This run uses the ASAP7 PDK with modified .lib files. The gates' delay, capacitance and power values were changed, so the results differ from those of the original ASAP7. The other PDK files (.lef, .gds, wire RC) are unchanged.

`config.mk`:
```
export PLATFORM = asap7
export DESIGN_NAME = cmp_search
export DESIGN_NICKNAME = d
export VERILOG_FILES = /design/src/rtl/cmp_search.sv
export SDC_FILE = /design/constraint.sdc
export NUM_CORES = 1
export LEC_CHECK = 0
export ABC_AREA = 1
export BUFFER_PORTS_ARGS = -buffer_cell BUFx2_ASAP7_75t_R
export CAP_MARGIN = 20
export CORE_MARGIN = 1
export CORE_UTILIZATION = 45
export CORNER = WC
export CTS_CLUSTER_SIZE = 24
export DETAILED_ROUTE_END_ITERATION = 16
export PLACE_DENSITY = 0.7
export SYNTH_ARGS = -nofsm -noshare
export SYNTH_HDL_FRONTEND = slang
export SYNTH_SLANG_ARGS = --single-unit
export WC_NLDM_LIB_FILES = /design/modified/asap7sc7p5t_AO_RVT_SS_nldm_211120.lib /design/modified/asap7sc7p5t_INVBUF_RVT_SS_nldm_220122.lib /design/modified/asap7sc7p5t_OA_RVT_SS_nldm_211120.lib /design/modified/asap7sc7p5t_SIMPLE_RVT_SS_nldm_211120.lib /design/modified/asap7sc7p5t_SEQ_RVT_SS_nldm_220123.lib
```
`constraint.sdc`:
```
# times in ps, capacitances in fF
create_clock -name clk -period 480 [get_ports clk]
set_clock_uncertainty 15 [all_clocks]
set_input_delay 144 -clock clk [delete_from_list [all_inputs] [get_ports clk]]
set_output_delay 144 -clock clk [all_outputs]
set_load 10 [all_outputs]
```
`src/rtl/cmp_search.sv`:
```
// cmp_search: binary-search driver that recovers a hidden comparator operand
module cmp_search #(
   parameter int W = 4
) (
   input  logic                    clk,
   input  logic                    rst,
   input  logic                    start,
   output logic [W-1:0]            guess,
   input  logic                    eq,
   input  logic                    lt,
   input  logic                    gt,
   output logic                    busy,
   output logic                    done,
   output logic                    err,
   output logic [W-1:0]            result,
   output logic [$clog2(W+2)-1:0]  steps
);
   localparam int SW = $clog2(W+2);
   localparam logic [W-1:0] MAX = '1;
   localparam logic [W-1:0] ONE = 1;
   localparam logic [SW-1:0] SONE = 1;
   typedef enum logic [1:0] {IDLE, SEARCH, DONE, ERR} state_t;
   state_t state;
   logic [W-1:0] lo, hi, gp1, gm1;
   logic [2:0] f;
   assign f = {eq, lt, gt};
   assign gp1 = guess + ONE;
   assign gm1 = guess - ONE;
   // midpoint taken in W+1 bits so lo+hi never wraps
   function automatic logic [W-1:0] mid(input logic [W-1:0] a, input logic [W-1:0] b);
      logic [W:0] s;
      s = {1'b0, a} + {1'b0, b};
      return s[W:1];
   endfunction
   // search FSM: narrows [lo,hi] on each sampled comparator response
   always_ff @(posedge clk) begin
      if (rst) begin
         state  <= IDLE;
         guess  <= '0;
         result <= '0;
         steps  <= '0;
         busy   <= 1'b0;
         done   <= 1'b0;
         err    <= 1'b0;
         lo     <= '0;
         hi     <= '0;
      end else if (state != SEARCH) begin
         if (start) begin
            state <= SEARCH;
            lo    <= '0;
            hi    <= MAX;
            guess <= MAX >> 1;
            steps <= '0;
            busy  <= 1'b1;
            done  <= 1'b0;
            err   <= 1'b0;
         end
      end else begin
         steps <= steps + SONE;
         if (f == 3'b100) begin
            result <= guess;
            state  <= DONE;
            busy   <= 1'b0;
            done   <= 1'b1;
         end else if (f == 3'b010 && guess != hi) begin
            lo    <= gp1;
            guess <= mid(gp1, hi);
         end else if (f == 3'b001 && guess != lo) begin
            hi    <= gm1;
            guess <= mid(lo, gm1);
         end else begin
            state <= ERR;
            busy  <= 1'b0;
            err   <= 1'b1;
         end
      end
   end
endmodule

```
`asap7_excerpts/config.mk`:
```
# From asap7/config.mk (excerpt)
# A value set with ?= is a default, which the design's own settings replace.
export DONT_USE_CELLS          = *x1p*_ASAP7* *xp*_ASAP7*
export DONT_USE_CELLS          += SDF* ICG*
export IO_PLACER_H             ?= M4
export IO_PLACER_V             ?= M5
export MIN_ROUTING_LAYER       ?= M2
export MIN_CLK_ROUTING_LAYER   ?= M4
export MAX_ROUTING_LAYER       ?= M7
```
`asap7_excerpts/tech.lef`:
```
# From asap7/lef/asap7_tech_1x_201209.lef (excerpt)
LAYER M1
  TYPE ROUTING ;
  DIRECTION VERTICAL ;
  PITCH 0.036 ;
  WIDTH 0.018 ;
END M1
LAYER M2
  TYPE ROUTING ;
  DIRECTION HORIZONTAL ;
  WIDTH 0.018 ;
  PITCH 0.045 0.036 ;
END M2
LAYER M3
  TYPE ROUTING ;
  DIRECTION VERTICAL ;
  PITCH 0.036 ;
  WIDTH 0.018 ;
END M3
LAYER M4
  TYPE ROUTING ;
  DIRECTION HORIZONTAL ;
  PITCH 0.048 ;
  WIDTH 0.024 ;
END M4
LAYER M5
  TYPE ROUTING ;
  DIRECTION VERTICAL ;
  PITCH 0.048 ;
  WIDTH 0.024 ;
END M5
LAYER M6
  TYPE ROUTING ;
  DIRECTION HORIZONTAL ;
  PITCH 0.064 ;
  WIDTH 0.032 ;
END M6
LAYER M7
  TYPE ROUTING ;
  DIRECTION VERTICAL ;
  PITCH 0.064 ;
  WIDTH 0.032 ;
  TYPE ROUTING ;
  DIRECTION VERTICAL ;
END M7
# From asap7/lef/asap7sc7p5t_28_R_1x_220121a.lef (excerpt)
SITE asap7sc7p5t
  CLASS CORE ;
  SIZE 0.054 BY 0.270 ;
END asap7sc7p5t
```
`asap7_excerpts/setRC.tcl`:
```
# From asap7/setRC.tcl (excerpt)
# kohm/um and fF/um, for estimates until the routed wires are extracted.
set_layer_rc -layer M2 -resistance 4.62311E-02 -capacitance 1.84542E-01
set_layer_rc -layer M3 -resistance 3.63251E-02 -capacitance 1.53955E-01
set_layer_rc -layer M4 -resistance 2.03083E-02 -capacitance 1.89434E-01
set_layer_rc -layer M5 -resistance 1.93005E-02 -capacitance 1.71593E-01
set_layer_rc -layer M6 -resistance 1.18619E-02 -capacitance 1.76146E-01
set_layer_rc -layer M7 -resistance 1.25311E-02 -capacitance 1.47030E-01
set_wire_rc -signal -resistance 3.23151E-02 -capacitance 1.73323E-01
set_wire_rc -clock -resistance 5.13971E-02 -capacitance 1.44549E-01
```
`asap7_excerpts/modified/cells.lib`:
```
/* modified .lib (not the original values) */
/* An excerpt, not the whole library; the values are the modified ones that the flow read. Cells:
   for some kinds of gate, the type with the most instances after synthesis. Some cells of the worst
   setup path after synthesis are included. Delay tables are given for some arcs of that path, cut
   to the rows and columns near its slews and loads. Where several tables fit an arc's edges, the
   slowest sets its delay; tables that set no delay on this path are left out. The other tables are
   samples, cut to their first index points. Units and nominal conditions, the same in each file,
   are given once. Everything else is left out. */
/* /design/modified/asap7sc7p5t_AO_RVT_SS_nldm_211120.lib (modified) */
library (asap7sc7p5t_AO_RVT_SS_nldm_211120) {
  delay_model : table_lookup;
  capacitive_load_unit (1,ff);
  leakage_power_unit : "1pW";
  time_unit : "1ps";
  voltage_unit : "1V";
  nom_voltage : 0.63;
  lu_table_template (delay_template_7x7_x1) {
    variable_1 : input_net_transition;
    variable_2 : total_output_net_capacitance;
  }
  power_lut_template (power_template_7x7_x1) {
    variable_1 : input_transition_time;
    variable_2 : total_output_net_capacitance;
  }
  cell (AOI21x1_ASAP7_75t_R) {
    area : 0.11664;
    leakage_power () {
      value : 1085.26;
    }
    pin (Y) {
      direction : output;
      function : "(!A1 * !B) + (!A2 * !B)";
      max_capacitance : 23.04;
      timing () {
        related_pin : "B";
        timing_sense : negative_unate;
        timing_type : combinational;
        when : "(A1 * !A2)";
        cell_rise (delay_template_7x7_x1) {
          index_1 ("20, 40");
          index_2 ("0.36, 0.72");
          values ( \
            "10.9225, 12.4667", \
            "13.7027, 15.7407" \
          );
        }
      }
      internal_power () {
        related_pin : "B";
        when : "(!A1 * !A2)";
        rise_power (power_template_7x7_x1) {
          index_1 ("5, 10, 20");
          index_2 ("0.36, 0.72, 1.44");
          values ( \
            "0.176574, 0.178736, 0.180839", \
            "0.173531, 0.174677, 0.177654", \
            "0.170019, 0.171148, 0.172462" \
          );
        }
      }
    }
    pin (A1) {
      direction : input;
      capacitance : 0.905916;
    }
    pin (A2) {
      direction : input;
      capacitance : 0.77911;
    }
    pin (B) {
      direction : input;
      capacitance : 0.938388;
    }
  }
}
/* /design/modified/asap7sc7p5t_INVBUF_RVT_SS_nldm_220122.lib (modified) */
library (asap7sc7p5t_INVBUF_RVT_SS_nldm_211120) {
  lu_table_template (delay_template_7x7_x1) {
    variable_1 : input_net_transition;
    variable_2 : total_output_net_capacitance;
  }
  cell (BUFx6f_ASAP7_75t_R) {
    area : 0.1458;
    leakage_power () {
      value : 3677.51;
    }
    pin (Y) {
      direction : output;
      function : "A";
      max_capacitance : 184.32;
      timing () {
        related_pin : "A";
        timing_sense : positive_unate;
        timing_type : combinational;
        cell_rise (delay_template_7x7_x1) {
          index_1 ("10, 20, 40, 80");
          index_2 ("2.88, 5.76, 11.52");
          values ( \
            "24.9033, 29.1793, 36.5768", \
            "28.9602, 33.1296, 40.5262", \
            "36.274, 40.4169, 47.92", \
            "46.5792, 50.9379, 58.5476" \
          );
        }
      }
    }
    pin (A) {
      direction : input;
      capacitance : 0.928969;
    }
  }
  cell (INVx1_ASAP7_75t_R) {
    area : 0.04374;
    leakage_power () {
      value : 311.15;
    }
    pin (Y) {
      direction : output;
      function : "!A";
      max_capacitance : 46.08;
      timing () {
        related_pin : "A";
        timing_sense : negative_unate;
        timing_type : combinational;
        cell_rise (delay_template_7x7_x1) {
          index_1 ("20, 40, 80");
          index_2 ("0.72, 1.44");
          values ( \
            "13.3848, 17.6253", \
            "17.7476, 23.6071", \
            "23.5223, 31.6813" \
          );
        }
      }
    }
    pin (A) {
      direction : input;
      capacitance : 0.561403;
    }
  }
}
/* /design/modified/asap7sc7p5t_OA_RVT_SS_nldm_211120.lib (modified) */
library (asap7sc7p5t_OA_RVT_SS_nldm_211120) {
  lu_table_template (delay_template_7x7_x1) {
    variable_1 : input_net_transition;
    variable_2 : total_output_net_capacitance;
  }
  cell (OA21x2_ASAP7_75t_R) {
    area : 0.10206;
    pin (Y) {
      direction : output;
      function : "(A1 * B) + (A2 * B)";
      max_capacitance : 92.16;
      timing () {
        related_pin : "A2";
        timing_sense : positive_unate;
        timing_type : combinational;
        cell_fall (delay_template_7x7_x1) {
          index_1 ("20, 40, 80");
          index_2 ("1.44, 2.88");
          values ( \
            "28.5755, 32.3379", \
            "32.9789, 36.7225", \
            "40.3489, 44.2331" \
          );
        }
      }
    }
    pin (A1) {
      direction : input;
      capacitance : 0.374494;
    }
    pin (A2) {
      direction : input;
      capacitance : 0.396335;
    }
    pin (B) {
      direction : input;
      capacitance : 0.388074;
    }
  }
  cell (OAI21x1_ASAP7_75t_R) {
    area : 0.11664;
    leakage_power () {
      value : 878.237;
    }
    pin (Y) {
      direction : output;
      function : "(!A1 * !A2) + (!B)";
      max_capacitance : 46.08;
    }
    pin (A1) {
      direction : input;
      capacitance : 0.750615;
    }
    pin (A2) {
      direction : input;
      capacitance : 0.638288;
    }
    pin (B) {
      direction : input;
      capacitance : 0.852319;
    }
  }
}
/* /design/modified/asap7sc7p5t_SIMPLE_RVT_SS_nldm_211120.lib (modified) */
library (asap7sc7p5t_SIMPLE_RVT_SS_nldm_211120) {
  lu_table_template (delay_template_7x7_x1) {
    variable_1 : input_net_transition;
    variable_2 : total_output_net_capacitance;
  }
  power_lut_template (power_template_7x7_x1) {
    variable_1 : input_transition_time;
    variable_2 : total_output_net_capacitance;
  }
  cell (AND4x1_ASAP7_75t_R) {
    area : 0.10206;
    leakage_power () {
      value : 1162.06;
    }
    pin (Y) {
      direction : output;
      function : "(A * B * C * D)";
      max_capacitance : 46.08;
      timing () {
        related_pin : "A";
        timing_sense : positive_unate;
        timing_type : combinational;
        cell_rise (delay_template_7x7_x1) {
          index_1 ("5, 10, 20");
          index_2 ("0.72, 1.44, 2.88");
          values ( \
            "41.5337, 48.439, 60.1572", \
            "42.6345, 49.5153, 61.146", \
            "45.1222, 52.009, 63.6559" \
          );
        }
      }
    }
    pin (A) {
      direction : input;
      capacitance : 0.597306;
    }
    pin (B) {
      direction : input;
      capacitance : 0.551816;
    }
    pin (C) {
      direction : input;
      capacitance : 0.547894;
    }
    pin (D) {
      direction : input;
      capacitance : 0.568599;
    }
  }
  cell (FAx1_ASAP7_75t_R) {
    area : 0.20412;
    leakage_power () {
      value : 1580.74;
    }
    pin (CON) {
      direction : output;
      function : "(!A * !B) + (!A * !CI) + (!B * !CI)";
      max_capacitance : 46.08;
      timing () {
        related_pin : "CI";
        timing_sense : negative_unate;
        timing_type : combinational;
        when : "(!A * B)";
        cell_rise (delay_template_7x7_x1) {
          index_1 ("10, 20, 40");
          index_2 ("1.44, 2.88");
          values ( \
            "33.7792, 49.929", \
            "36.1368, 52.3677", \
            "41.3602, 57.756" \
          );
        }
      }
    }
    pin (SN) {
      direction : output;
      function : "(A * B * !CI) + (A * !B * CI) + (!A * B * CI) + (!A * !B * !CI)";
      max_capacitance : 46.08;
    }
    pin (A) {
      direction : input;
      capacitance : 1.37876;
    }
    pin (B) {
      direction : input;
      capacitance : 1.50861;
    }
    pin (CI) {
      direction : input;
      capacitance : 1.1448;
    }
  }
  cell (NAND2x1_ASAP7_75t_R) {
    area : 0.08748;
    leakage_power () {
      value : 428.358;
    }
    pin (Y) {
      direction : output;
      function : "(!A) + (!B)";
      max_capacitance : 46.08;
      timing () {
        related_pin : "B";
        timing_sense : negative_unate;
        timing_type : combinational;
        cell_fall (delay_template_7x7_x1) {
          index_1 ("40, 80, 160");
          index_2 ("1.44, 2.88");
          values ( \
            "23.1136, 31.2036", \
            "30.0583, 41.245", \
            "38.7924, 54.1561" \
          );
        }
      }
      internal_power () {
        related_pin : "B";
        rise_power (power_template_7x7_x1) {
          index_1 ("5, 10");
          index_2 ("0.72, 1.44");
          values ( \
            "0.082062, 0.0846288", \
            "0.0786918, 0.0819057" \
          );
        }
      }
    }
    pin (A) {
      direction : input;
      capacitance : 0.693674;
    }
    pin (B) {
      direction : input;
      capacitance : 0.693333;
    }
  }
  cell (NOR2x1_ASAP7_75t_R) {
    area : 0.08748;
    leakage_power () {
      value : 622.164;
    }
    pin (Y) {
      direction : output;
      function : "(!A * !B)";
      max_capacitance : 46.08;
      timing () {
        related_pin : "A";
        timing_sense : negative_unate;
        timing_type : combinational;
        cell_rise (delay_template_7x7_x1) {
          index_1 ("5, 10, 20");
          index_2 ("0.72, 1.44, 2.88");
          values ( \
            "12.8291, 17.1072, 25.57", \
            "14.3307, 18.6405, 27.1381", \
            "16.93, 21.2721, 29.8213" \
          );
        }
      }
    }
    pin (A) {
      direction : input;
      capacitance : 1.00602;
    }
    pin (B) {
      direction : input;
      capacitance : 1.02255;
    }
  }
  cell (OR3x1_ASAP7_75t_R) {
    area : 0.08748;
    leakage_power () {
      value : 540.783;
    }
    pin (Y) {
      direction : output;
      function : "(A) + (B) + (C)";
      max_capacitance : 46.08;
      timing () {
        related_pin : "A";
        timing_sense : positive_unate;
        timing_type : combinational;
        cell_rise (delay_template_7x7_x1) {
          index_1 ("5, 10, 20");
          index_2 ("0.72, 1.44, 2.88");
          values ( \
            "12.898, 16.1656, 22.4268", \
            "14.0673, 17.3509, 23.6417", \
            "16.3992, 19.6654, 25.8846" \
          );
        }
      }
    }
    pin (A) {
      direction : input;
      capacitance : 0.472294;
    }
    pin (B) {
      direction : input;
      capacitance : 0.439377;
    }
    pin (C) {
      direction : input;
      capacitance : 0.439825;
    }
  }
  cell (XOR2x2_ASAP7_75t_R) {
    area : 0.16038;
    leakage_power () {
      value : 1810.34;
    }
    pin (Y) {
      direction : output;
      function : "(A * !B) + (!A * B)";
      max_capacitance : 92.16;
      timing () {
        related_pin : "A";
        timing_sense : positive_unate;
        timing_type : combinational;
        when : "!B";
        cell_rise (delay_template_7x7_x1) {
          index_1 ("5, 10, 20");
          index_2 ("1.44, 2.88");
          values ( \
            "21.3818, 25.3338", \
            "22.3246, 26.2682", \
            "23.9487, 27.8922" \
          );
        }
      }
    }
    pin (A) {
      direction : input;
      capacitance : 0.915035;
    }
    pin (B) {
      direction : input;
      capacitance : 0.973248;
    }
  }
}
/* /design/modified/asap7sc7p5t_SEQ_RVT_SS_nldm_220123.lib (modified) */
library (asap7sc7p5t_SEQ_RVT_SS_nldm_220123) {
  lu_table_template (delay_template_7x7) {
    variable_1 : input_net_transition;
    variable_2 : total_output_net_capacitance;
  }
  power_lut_template (passive_power_template_7x1) {
    variable_1 : input_transition_time;
  }
  cell (DFFHQNx1_ASAP7_75t_R) {
    area : 0.2916;
    leakage_power () {
      value : 1353.74;
    }
    pin (QN) {
      direction : output;
      function : "IQN";
      max_capacitance : 46.08;
      timing () {
        related_pin : "CLK";
        timing_sense : non_unate;
        timing_type : rising_edge;
        cell_rise (delay_template_7x7) {
          index_1 ("5, 10, 20");
          index_2 ("0.72, 1.44");
          values ( \
            "44.0918, 48.9822", \
            "45.2483, 50.1354", \
            "47.6036, 52.4876" \
          );
        }
      }
    }
    pin (CLK) {
      direction : input;
      capacitance : 0.352844;
      internal_power () {
        when : "(!D * !QN)";
        fall_power (passive_power_template_7x1) {
          index_1 ("5, 10, 20");
          values ( \
            "0.230164, 0.229091, 0.227002" \
          );
        }
      }
    }
    pin (D) {
      direction : input;
      capacitance : 0.414534;
    }
    ff (IQN,IQNN) {
      clocked_on : "CLK";
      next_state : "!D";
    }
  }
}
```
(results with the modified .lib)
After elaboration in Yosys (flattened, before gate mapping)
Cells that the tools add are included.
{"block": "totals", "word_cells": 73, "ff_bits": 24, "inputBits": 6, "out_inout_bits": 14}
{"block": "op_classes", "n_reduce_logical": 13, "mux": 33, "n_addsub": 5, "eq_ne": 12, "n_bitwise": 1}
{"operator": "4-bit 2-to-1 mux", "n": 14}
{"operator": "1-bit 2-to-1 mux", "n": 12}
{"operator": "4-bit by 4-bit adder with 5-bit output", "n": 2}
{"operator": "2-bit 2-to-1 mux", "n": 5}
{"operator": "3-bit AND reduction", "n": 3}
{"operator": "2-bit inequality test, second input constant", "n": 4}
{"operator": "4-bit inequality test", "n": 2}
{"operator": "4-bit AND reduction", "n": 2}
{"operator": "3-bit 2-to-1 mux", "n": 2}
{"operator": "3-bit inequality test, second input constant", "n": 2}
{"operator": "2-bit nonzero test", "n": 3}
{"operator": "4-bit by 1-bit adder with 4-bit output, second input constant", "n": 1}
{"operator": "2-bit AND reduction", "n": 2}
{"operator": "4-bit by 1-bit subtractor with 4-bit output, second input constant", "n": 1}
{"operator": "3-bit by 1-bit adder with 3-bit output, second input constant", "n": 1}
{"operator": "3-bit by 1-bit == test with 1-bit output, second input constant", "n": 1}
{"operator": "3-bit by 2-bit == test with 1-bit output, second input constant", "n": 1}
{"operator": "3-bit == test, second input constant", "n": 1}
{"operator": "3-bit nonzero test", "n": 1}
{"operator": "1-bit logical AND", "n": 2}
{"operator": "2-bit by 1-bit inequality test with 1-bit output, second input constant", "n": 1}
{"operator": "1-bit NOT", "n": 1}

Logic depth before layout (Yosys ltp)
{"block": "logic_depth", "depth_word": 6, "depth_mapped": 13, "ltp_nobuf": 11}

Least setup slack after synthesis
Ideal clock, no wire load.
{"block": "synth_path", "path_type": "register to register", "startpoint": "register guess[1]", "endpoint": "register guess[2]", "path_buffers": 2, "setup_time_ps": 19.0, "stages_incl_launch_ff": 14, "arrival_time_ps": 387.7, "setup_slack_ps": 58.3, "synth_period_minus_slack_ps": 421.7, "t_required_ps": 446.0, "cell_sequence": "DFFHQNx1 BUFx6f INVx2 NAND2x1 NAND2x1 OA21x2 BUFx2 FAx1 FAx1 INVx1 AOI211x1 AOI21x1 OAI21x1 AOI21x1"}
{"block": "synth_between", "elab_chain_cells": 6, "word_cells_on_any_way": 14, "classes_between": "4 x add/sub; 2 x eq/ne; 4 x mux; 4 x reduce/logical"}
{"item": "start: declaration", "line": "8", "rtl": "output logic [W-1:0] guess,"}
{"item": "start signal: assignment", "line": "52", "rtl": "guess <= MAX >> 1;"}
{"item": "start signal: assignment", "line": "67", "rtl": "guess <= mid(gp1, hi);"}
{"item": "start signal: assignment", "line": "70", "rtl": "guess <= mid(lo, gm1);"}
{"item": "4-bit by 1-bit subtractor with 4-bit output", "line": "28", "rtl": "assign gm1 = guess - ONE;"}
{"item": "4-bit by 4-bit adder with 5-bit output", "line": "32", "rtl": "s = {1'b0, a} + {1'b0, b};"}
{"item": "4-bit 2-to-1 mux", "line": "68", "rtl": "end else if (f == 3'b001 && guess != lo) begin"}
{"item": "4-bit 2-to-1 mux", "line": "65", "rtl": "end else if (f == 3'b010 && guess != hi) begin"}
{"item": "4-bit 2-to-1 mux", "line": "60", "rtl": "if (f == 3'b100) begin"}
{"item": "4-bit 2-to-1 mux", "line": "47", "rtl": "end else if (state != SEARCH) begin"}
Parallel ways exist; a longest one is shown, timed or not. The select of a mux whose other input is x is not followed.
A chain may end at the register's enable or synchronous reset.

Final worst setup path
{"block": "layout_path", "startpoint": "register guess[0]", "endpoint": "output port guess[0]"}
No word-level cell between the ends.

Cells and area after synthesis, for the excerpt's cell types
{"lib_cell": "INVx1", "n": 27, "area_um2": 1.181}
{"lib_cell": "AOI21x1", "n": 25, "area_um2": 2.916}
{"lib_cell": "DFFHQNx1", "n": 24, "area_um2": 6.998}
{"lib_cell": "NAND2x1", "n": 19, "area_um2": 1.662}
{"lib_cell": "OAI21x1", "n": 12, "area_um2": 1.400}
{"lib_cell": "XOR2x2", "n": 10, "area_um2": 1.604}
{"lib_cell": "OR3x1", "n": 10, "area_um2": 0.875}
{"lib_cell": "OA21x2", "n": 8, "area_um2": 0.816}
{"lib_cell": "BUFx6f", "n": 7, "area_um2": 1.021}
{"lib_cell": "NOR2x1", "n": 7, "area_um2": 0.612}
{"lib_cell": "FAx1", "n": 4, "area_um2": 0.816}
{"lib_cell": "AND4x1", "n": 1, "area_um2": 0.102}
{"lib_cell": "other types (20)", "n": 50, "area_um2": 5.905}
{"lib_cell": "all cells", "n": 204, "area_um2": 25.909}

Slew, load and delay along the worst setup path after synthesis
Ideal clock, no wire load.
{"block": "synth_launch", "path_type": "register to register", "launch_clock_arrival_ps": 0.0}
{"lib_cell": "DFFHQNx1", "pins": "CLK -> QN", "edges": "rise -> rise", "in_slew_ps": 0.0, "output_load_fF": 0.93, "cell_delay_ps": 44.4, "t_out_ps": 44.4}
{"lib_cell": "BUFx6f", "pins": "A -> Y", "edges": "rise -> rise", "in_slew_ps": 20.0, "output_load_fF": 5.03, "cell_delay_ps": 32.1, "t_out_ps": 76.4}
{"lib_cell": "INVx2", "pins": "A -> Y", "edges": "rise -> fall", "in_slew_ps": 20.3, "output_load_fF": 11.80, "cell_delay_ps": 33.9, "t_out_ps": 110.3}
{"lib_cell": "NAND2x1", "pins": "A -> Y", "edges": "fall -> rise", "in_slew_ps": 53.0, "output_load_fF": 1.54, "cell_delay_ps": 37.7, "t_out_ps": 148.1}
{"lib_cell": "NAND2x1", "pins": "B -> Y", "edges": "rise -> fall", "in_slew_ps": 42.4, "output_load_fF": 1.53, "cell_delay_ps": 24.1, "t_out_ps": 172.2}
{"lib_cell": "OA21x2", "pins": "A2 -> Y", "edges": "fall -> fall", "in_slew_ps": 26.9, "output_load_fF": 0.42, "cell_delay_ps": 27.4, "t_out_ps": 199.6}
{"lib_cell": "BUFx2", "pins": "A -> Y", "edges": "fall -> fall", "in_slew_ps": 9.2, "output_load_fF": 1.14, "cell_delay_ps": 31.2, "t_out_ps": 230.8}
{"lib_cell": "FAx1", "pins": "CI -> CON", "edges": "fall -> rise", "in_slew_ps": 15.0, "output_load_fF": 1.51, "cell_delay_ps": 35.7, "t_out_ps": 266.6}
{"lib_cell": "FAx1", "pins": "B -> SN", "edges": "rise -> fall", "in_slew_ps": 67.0, "output_load_fF": 0.56, "cell_delay_ps": 60.7, "t_out_ps": 327.2}
{"lib_cell": "INVx1", "pins": "A -> Y", "edges": "fall -> rise", "in_slew_ps": 33.9, "output_load_fF": 0.71, "cell_delay_ps": 16.4, "t_out_ps": 343.6}
{"lib_cell": "AOI211x1", "pins": "B -> Y", "edges": "rise -> fall", "in_slew_ps": 18.7, "output_load_fF": 0.94, "cell_delay_ps": 11.0, "t_out_ps": 354.6}
{"lib_cell": "AOI21x1", "pins": "B -> Y", "edges": "fall -> rise", "in_slew_ps": 23.3, "output_load_fF": 0.64, "cell_delay_ps": 12.6, "t_out_ps": 367.2}
{"lib_cell": "OAI21x1", "pins": "A2 -> Y", "edges": "rise -> fall", "in_slew_ps": 17.2, "output_load_fF": 0.78, "cell_delay_ps": 10.3, "t_out_ps": 377.5}
{"lib_cell": "AOI21x1", "pins": "A2 -> Y", "edges": "fall -> rise", "in_slew_ps": 16.5, "output_load_fF": 0.41, "cell_delay_ps": 10.2, "t_out_ps": 387.7}
{"block": "synth_capture", "arrival_time_ps": 387.7, "t_required_ps": 446.0, "setup_slack_ps": 58.3}

(results with the modified .lib)
==> flow_summary.ini <==
[run_status]
status = completed

[min_path]
whs_endpoint = state[1]
hold_depth = 1
worstHoldPathType = reg -> reg
worstHoldStart = state[1]

[worst_setup_path]
r2r-end = guess[2]
critPathLaunchType = flip-flop
critical_path_class = reg -> out
cp_max_fo = 8
cp_slowest_cell = DFFHQNx1
critical_path.cell_chain = INVx6, BUFx2
end_kind = output pin
crit_required_ps = 321
r2r-start = guess[0]
reg2regPathDepth = 10
critPathBufInv = 2
slowest_delay_ps = 93
critPathArrivalTime_ps = 266
reg2reg_slack_ps = 82
critPathTopFamily = flip-flops

[placed_design]
io_buffers = 19
hpwl_um = 331
postPlaceCellArea_sq_um = 26.5
place_ws_ps = 92.7
place.gp.congestion = 0.523

[global_routing]
grt_pass1_vias = 1464
grt_max_degree = 19
track_usage = 0.0584
grt_pass1_wl_um = 669
grt_overflow = 0

[synthesis]
syn_inst = 204
synth_area_leaders = DFFHQNx1 (27%), AOI21x1 (11%), NAND2x1 (6.4%)
yosysWarnings = 1
yosys.area.top_type = DFFHQNx1
synth_nets = 214
synthDistinctLibCells = 32
synth_top_cell_area_share = 0.270
syn_area_sq_um = 25.9
ys_ff_latch = 24
ys_seq_area_frac = 0.270
synth.avg_cell_area_sq_um = 0.127

[power_and_ir_drop]
p_int_w = 0.0000484
power_density_nw_per_um2 = 3820
swShare = 0.526
ir_drop_uv = 1420
p_leak_nw = 150
p_total_w = 0.000102
switching_power_w = 0.0000539
p_seq_frac = 0.317
combPwrFrac = 0.507
clock_power_share = 0.176

[final_layout]
diodes = 0
area_growth_pct = 3.38
finalInstanceArea_sq_um = 26.8
drive_gt1_frac = 0.303
post-route-util = 0.486
nNetsFinal = 219

[floorplanning]
core_sq_um = 55.1
initial_core_util = 0.470
rows = 27
die_h_um = 9.59
dieArea_sq_um = 91.9
die_x_um = 9.59
ios = 20

[clocking]
cts_resized = 0
clock_sinks = 24
h-tree-depth = 1
cts_setup_buffers = 0
cts_buffers = 3
clk_pin_slew_worst_paths_ps = 68
cts_hold_buf = 0
cts_tree = done
cts_root_buffer = BUFx2
clockBufferDepth = 2
insertion_delay_ps = 80

[detailed_routing]
ant_nets = 0
drtPass1Iterations = 2
wl_per_cell_um = 1.58
via_per_inst = 6.08
drc = 0
drt-total-wl_um = 413
routed-via-count = 1594
drtIter0Drc = 13

[sta]
fin_tns_setup_ps = 0
slew_headroom = 0.489
min_period_ps = 425
setup_viol = 0
fmax_mhz = 2350
min_period_over_period = 0.886
hold_viol = 0
drv_slew = 0
rsz0062_at_grt = no
setup_slack_ps = 54.6
worst_slew_pin_slew_ps = 164

[job]
maxCapViolCount = 0
flip-flops by register name, summed over array words and instances, names as in the netlist, 2 cells and up:
name / cells
guess: 4
hi: 4
result: 4
lo: 4
steps: 3
state: 2
logic make-up after synthesis:
logic type,Yosys count,synth area share
AO/OA/AOI/OAI,63,0.280
XOR/XNOR,13,0.0805
adder cells (fa/ha/maj),4,0.0315
buffers and inverters,54,0.164
flip-flops,24,0.270
AND/OR/NAND/NOR,46,0.173
how the worst max path moves through the flow:
| stage | from | end | slack [ps] | depth (start not counted) |
|---|---|---|---|---|
| 5_1_grt | guess[0] | guess[0] | 45 | 2 |
| 3_5_place_dp | guess[0] | guess[2] | 93 | 10 |
| 2_1_floorplan | guess[1] | guess[2] | 58 | 13 |
| 3_3_place_gp | guess[0] | guess[2] | 98 | 11 |
| 6_report | guess[0] | guess[0] | 55 | 2 |
| 4_1_cts | guess[0] | guess[0] | 53 | 2 |
Yosys cell counts (all sizes together):
| cell type | count |
|---|---|
| AO21 | 8 |
| AO31 | 1 |
| DFFHQN | 24 |
| OAI22 | 1 |
| XOR2 | 10 |
| AOI211 | 2 |
| OAI21 | 12 |
| AO32 | 1 |
| OA211 | 5 |
| XNOR2 | 3 |
| BUF | 19 |
| NAND2 | 21 |
| AND3 | 1 |
| AOI21 | 25 |
| FA | 4 |
| INV | 35 |
| NAND3 | 3 |
| AND2 | 1 |
| NOR2 | 9 |
| OR3 | 10 |
| OA21 | 8 |
| AND4 | 1 |
routing by layer:
metal / GRT usage / up-vias / routed length (um)
M1: - / 647 / -
M2: 0.140 / 872 / 180
M3: 0.115 / 65 / 193
M4: 0.0178 / 10 / 30
M5: 0.0105 / 0 / 9
M6: 0 / 0 / 0
M7: 0 / - / 0
layout make-up:
| type | instances | area [sq um] |
|---|---|---|
| inverter | 35 | 1.88 |
| timing repair buffer | 19 | 1.39 |
| fill | 320 | 28.3 |
| multi-input combinational | 126 | 14.7 |
| tap | 54 | 1.57 |
| clock buffer | 3 | 0.219 |
| clock inverter | 1 | 0.0729 |
| sequential | 24 | 7.00 |
worst register-to-register path, stage delays in order (launching register included):
cell and delay (ps):
DFFHQNx1 93, NAND2x1 52, NAND2x1 29, OA21x2 30, FAx1 35, FAx1 62, INVx1 17, AOI211x1 12
AOI21x1 13, OAI21x1 11, AOI21x1 11
per-stage QoR:
stage | hold slack (ps) | cells
6_report | 38.3 | 262
5_1_grt | 40.8 | 262
4_1_cts | 38.6 | 262
3_5_place_dp | 39.0 | 258
3_3_place_gp | 39.1 | 258
2_1_floorplan | 36.3 | 204
power groups by stage:
stage	Clock (W)	Combinational (W)	Sequential (W)
final	0.0000180	0.0000520	0.0000325
after global routing	0.0000194	0.0000551	0.0000329
after CTS	0.0000182	0.0000524	0.0000325
after detailed placement	0	0.0000523	0.0000335
after global placement	0	0.0000522	0.0000334
after floorplan	0	0.0000551	0.0000305
cells in the final DEF (no fill, tap or decap), types with 4 or more instances in the layout:
cell,instances
AO21x1,8
AOI21x1,25
BUFx2,22
DFFHQNx1,24
FAx1,4
INVx1,27
NAND2x1,19
NOR2x1,7
OA211x2,5
OA21x2,8
OAI21x1,12
OR3x1,10
XOR2x2,10
Power figures use the tool's default switching activity.
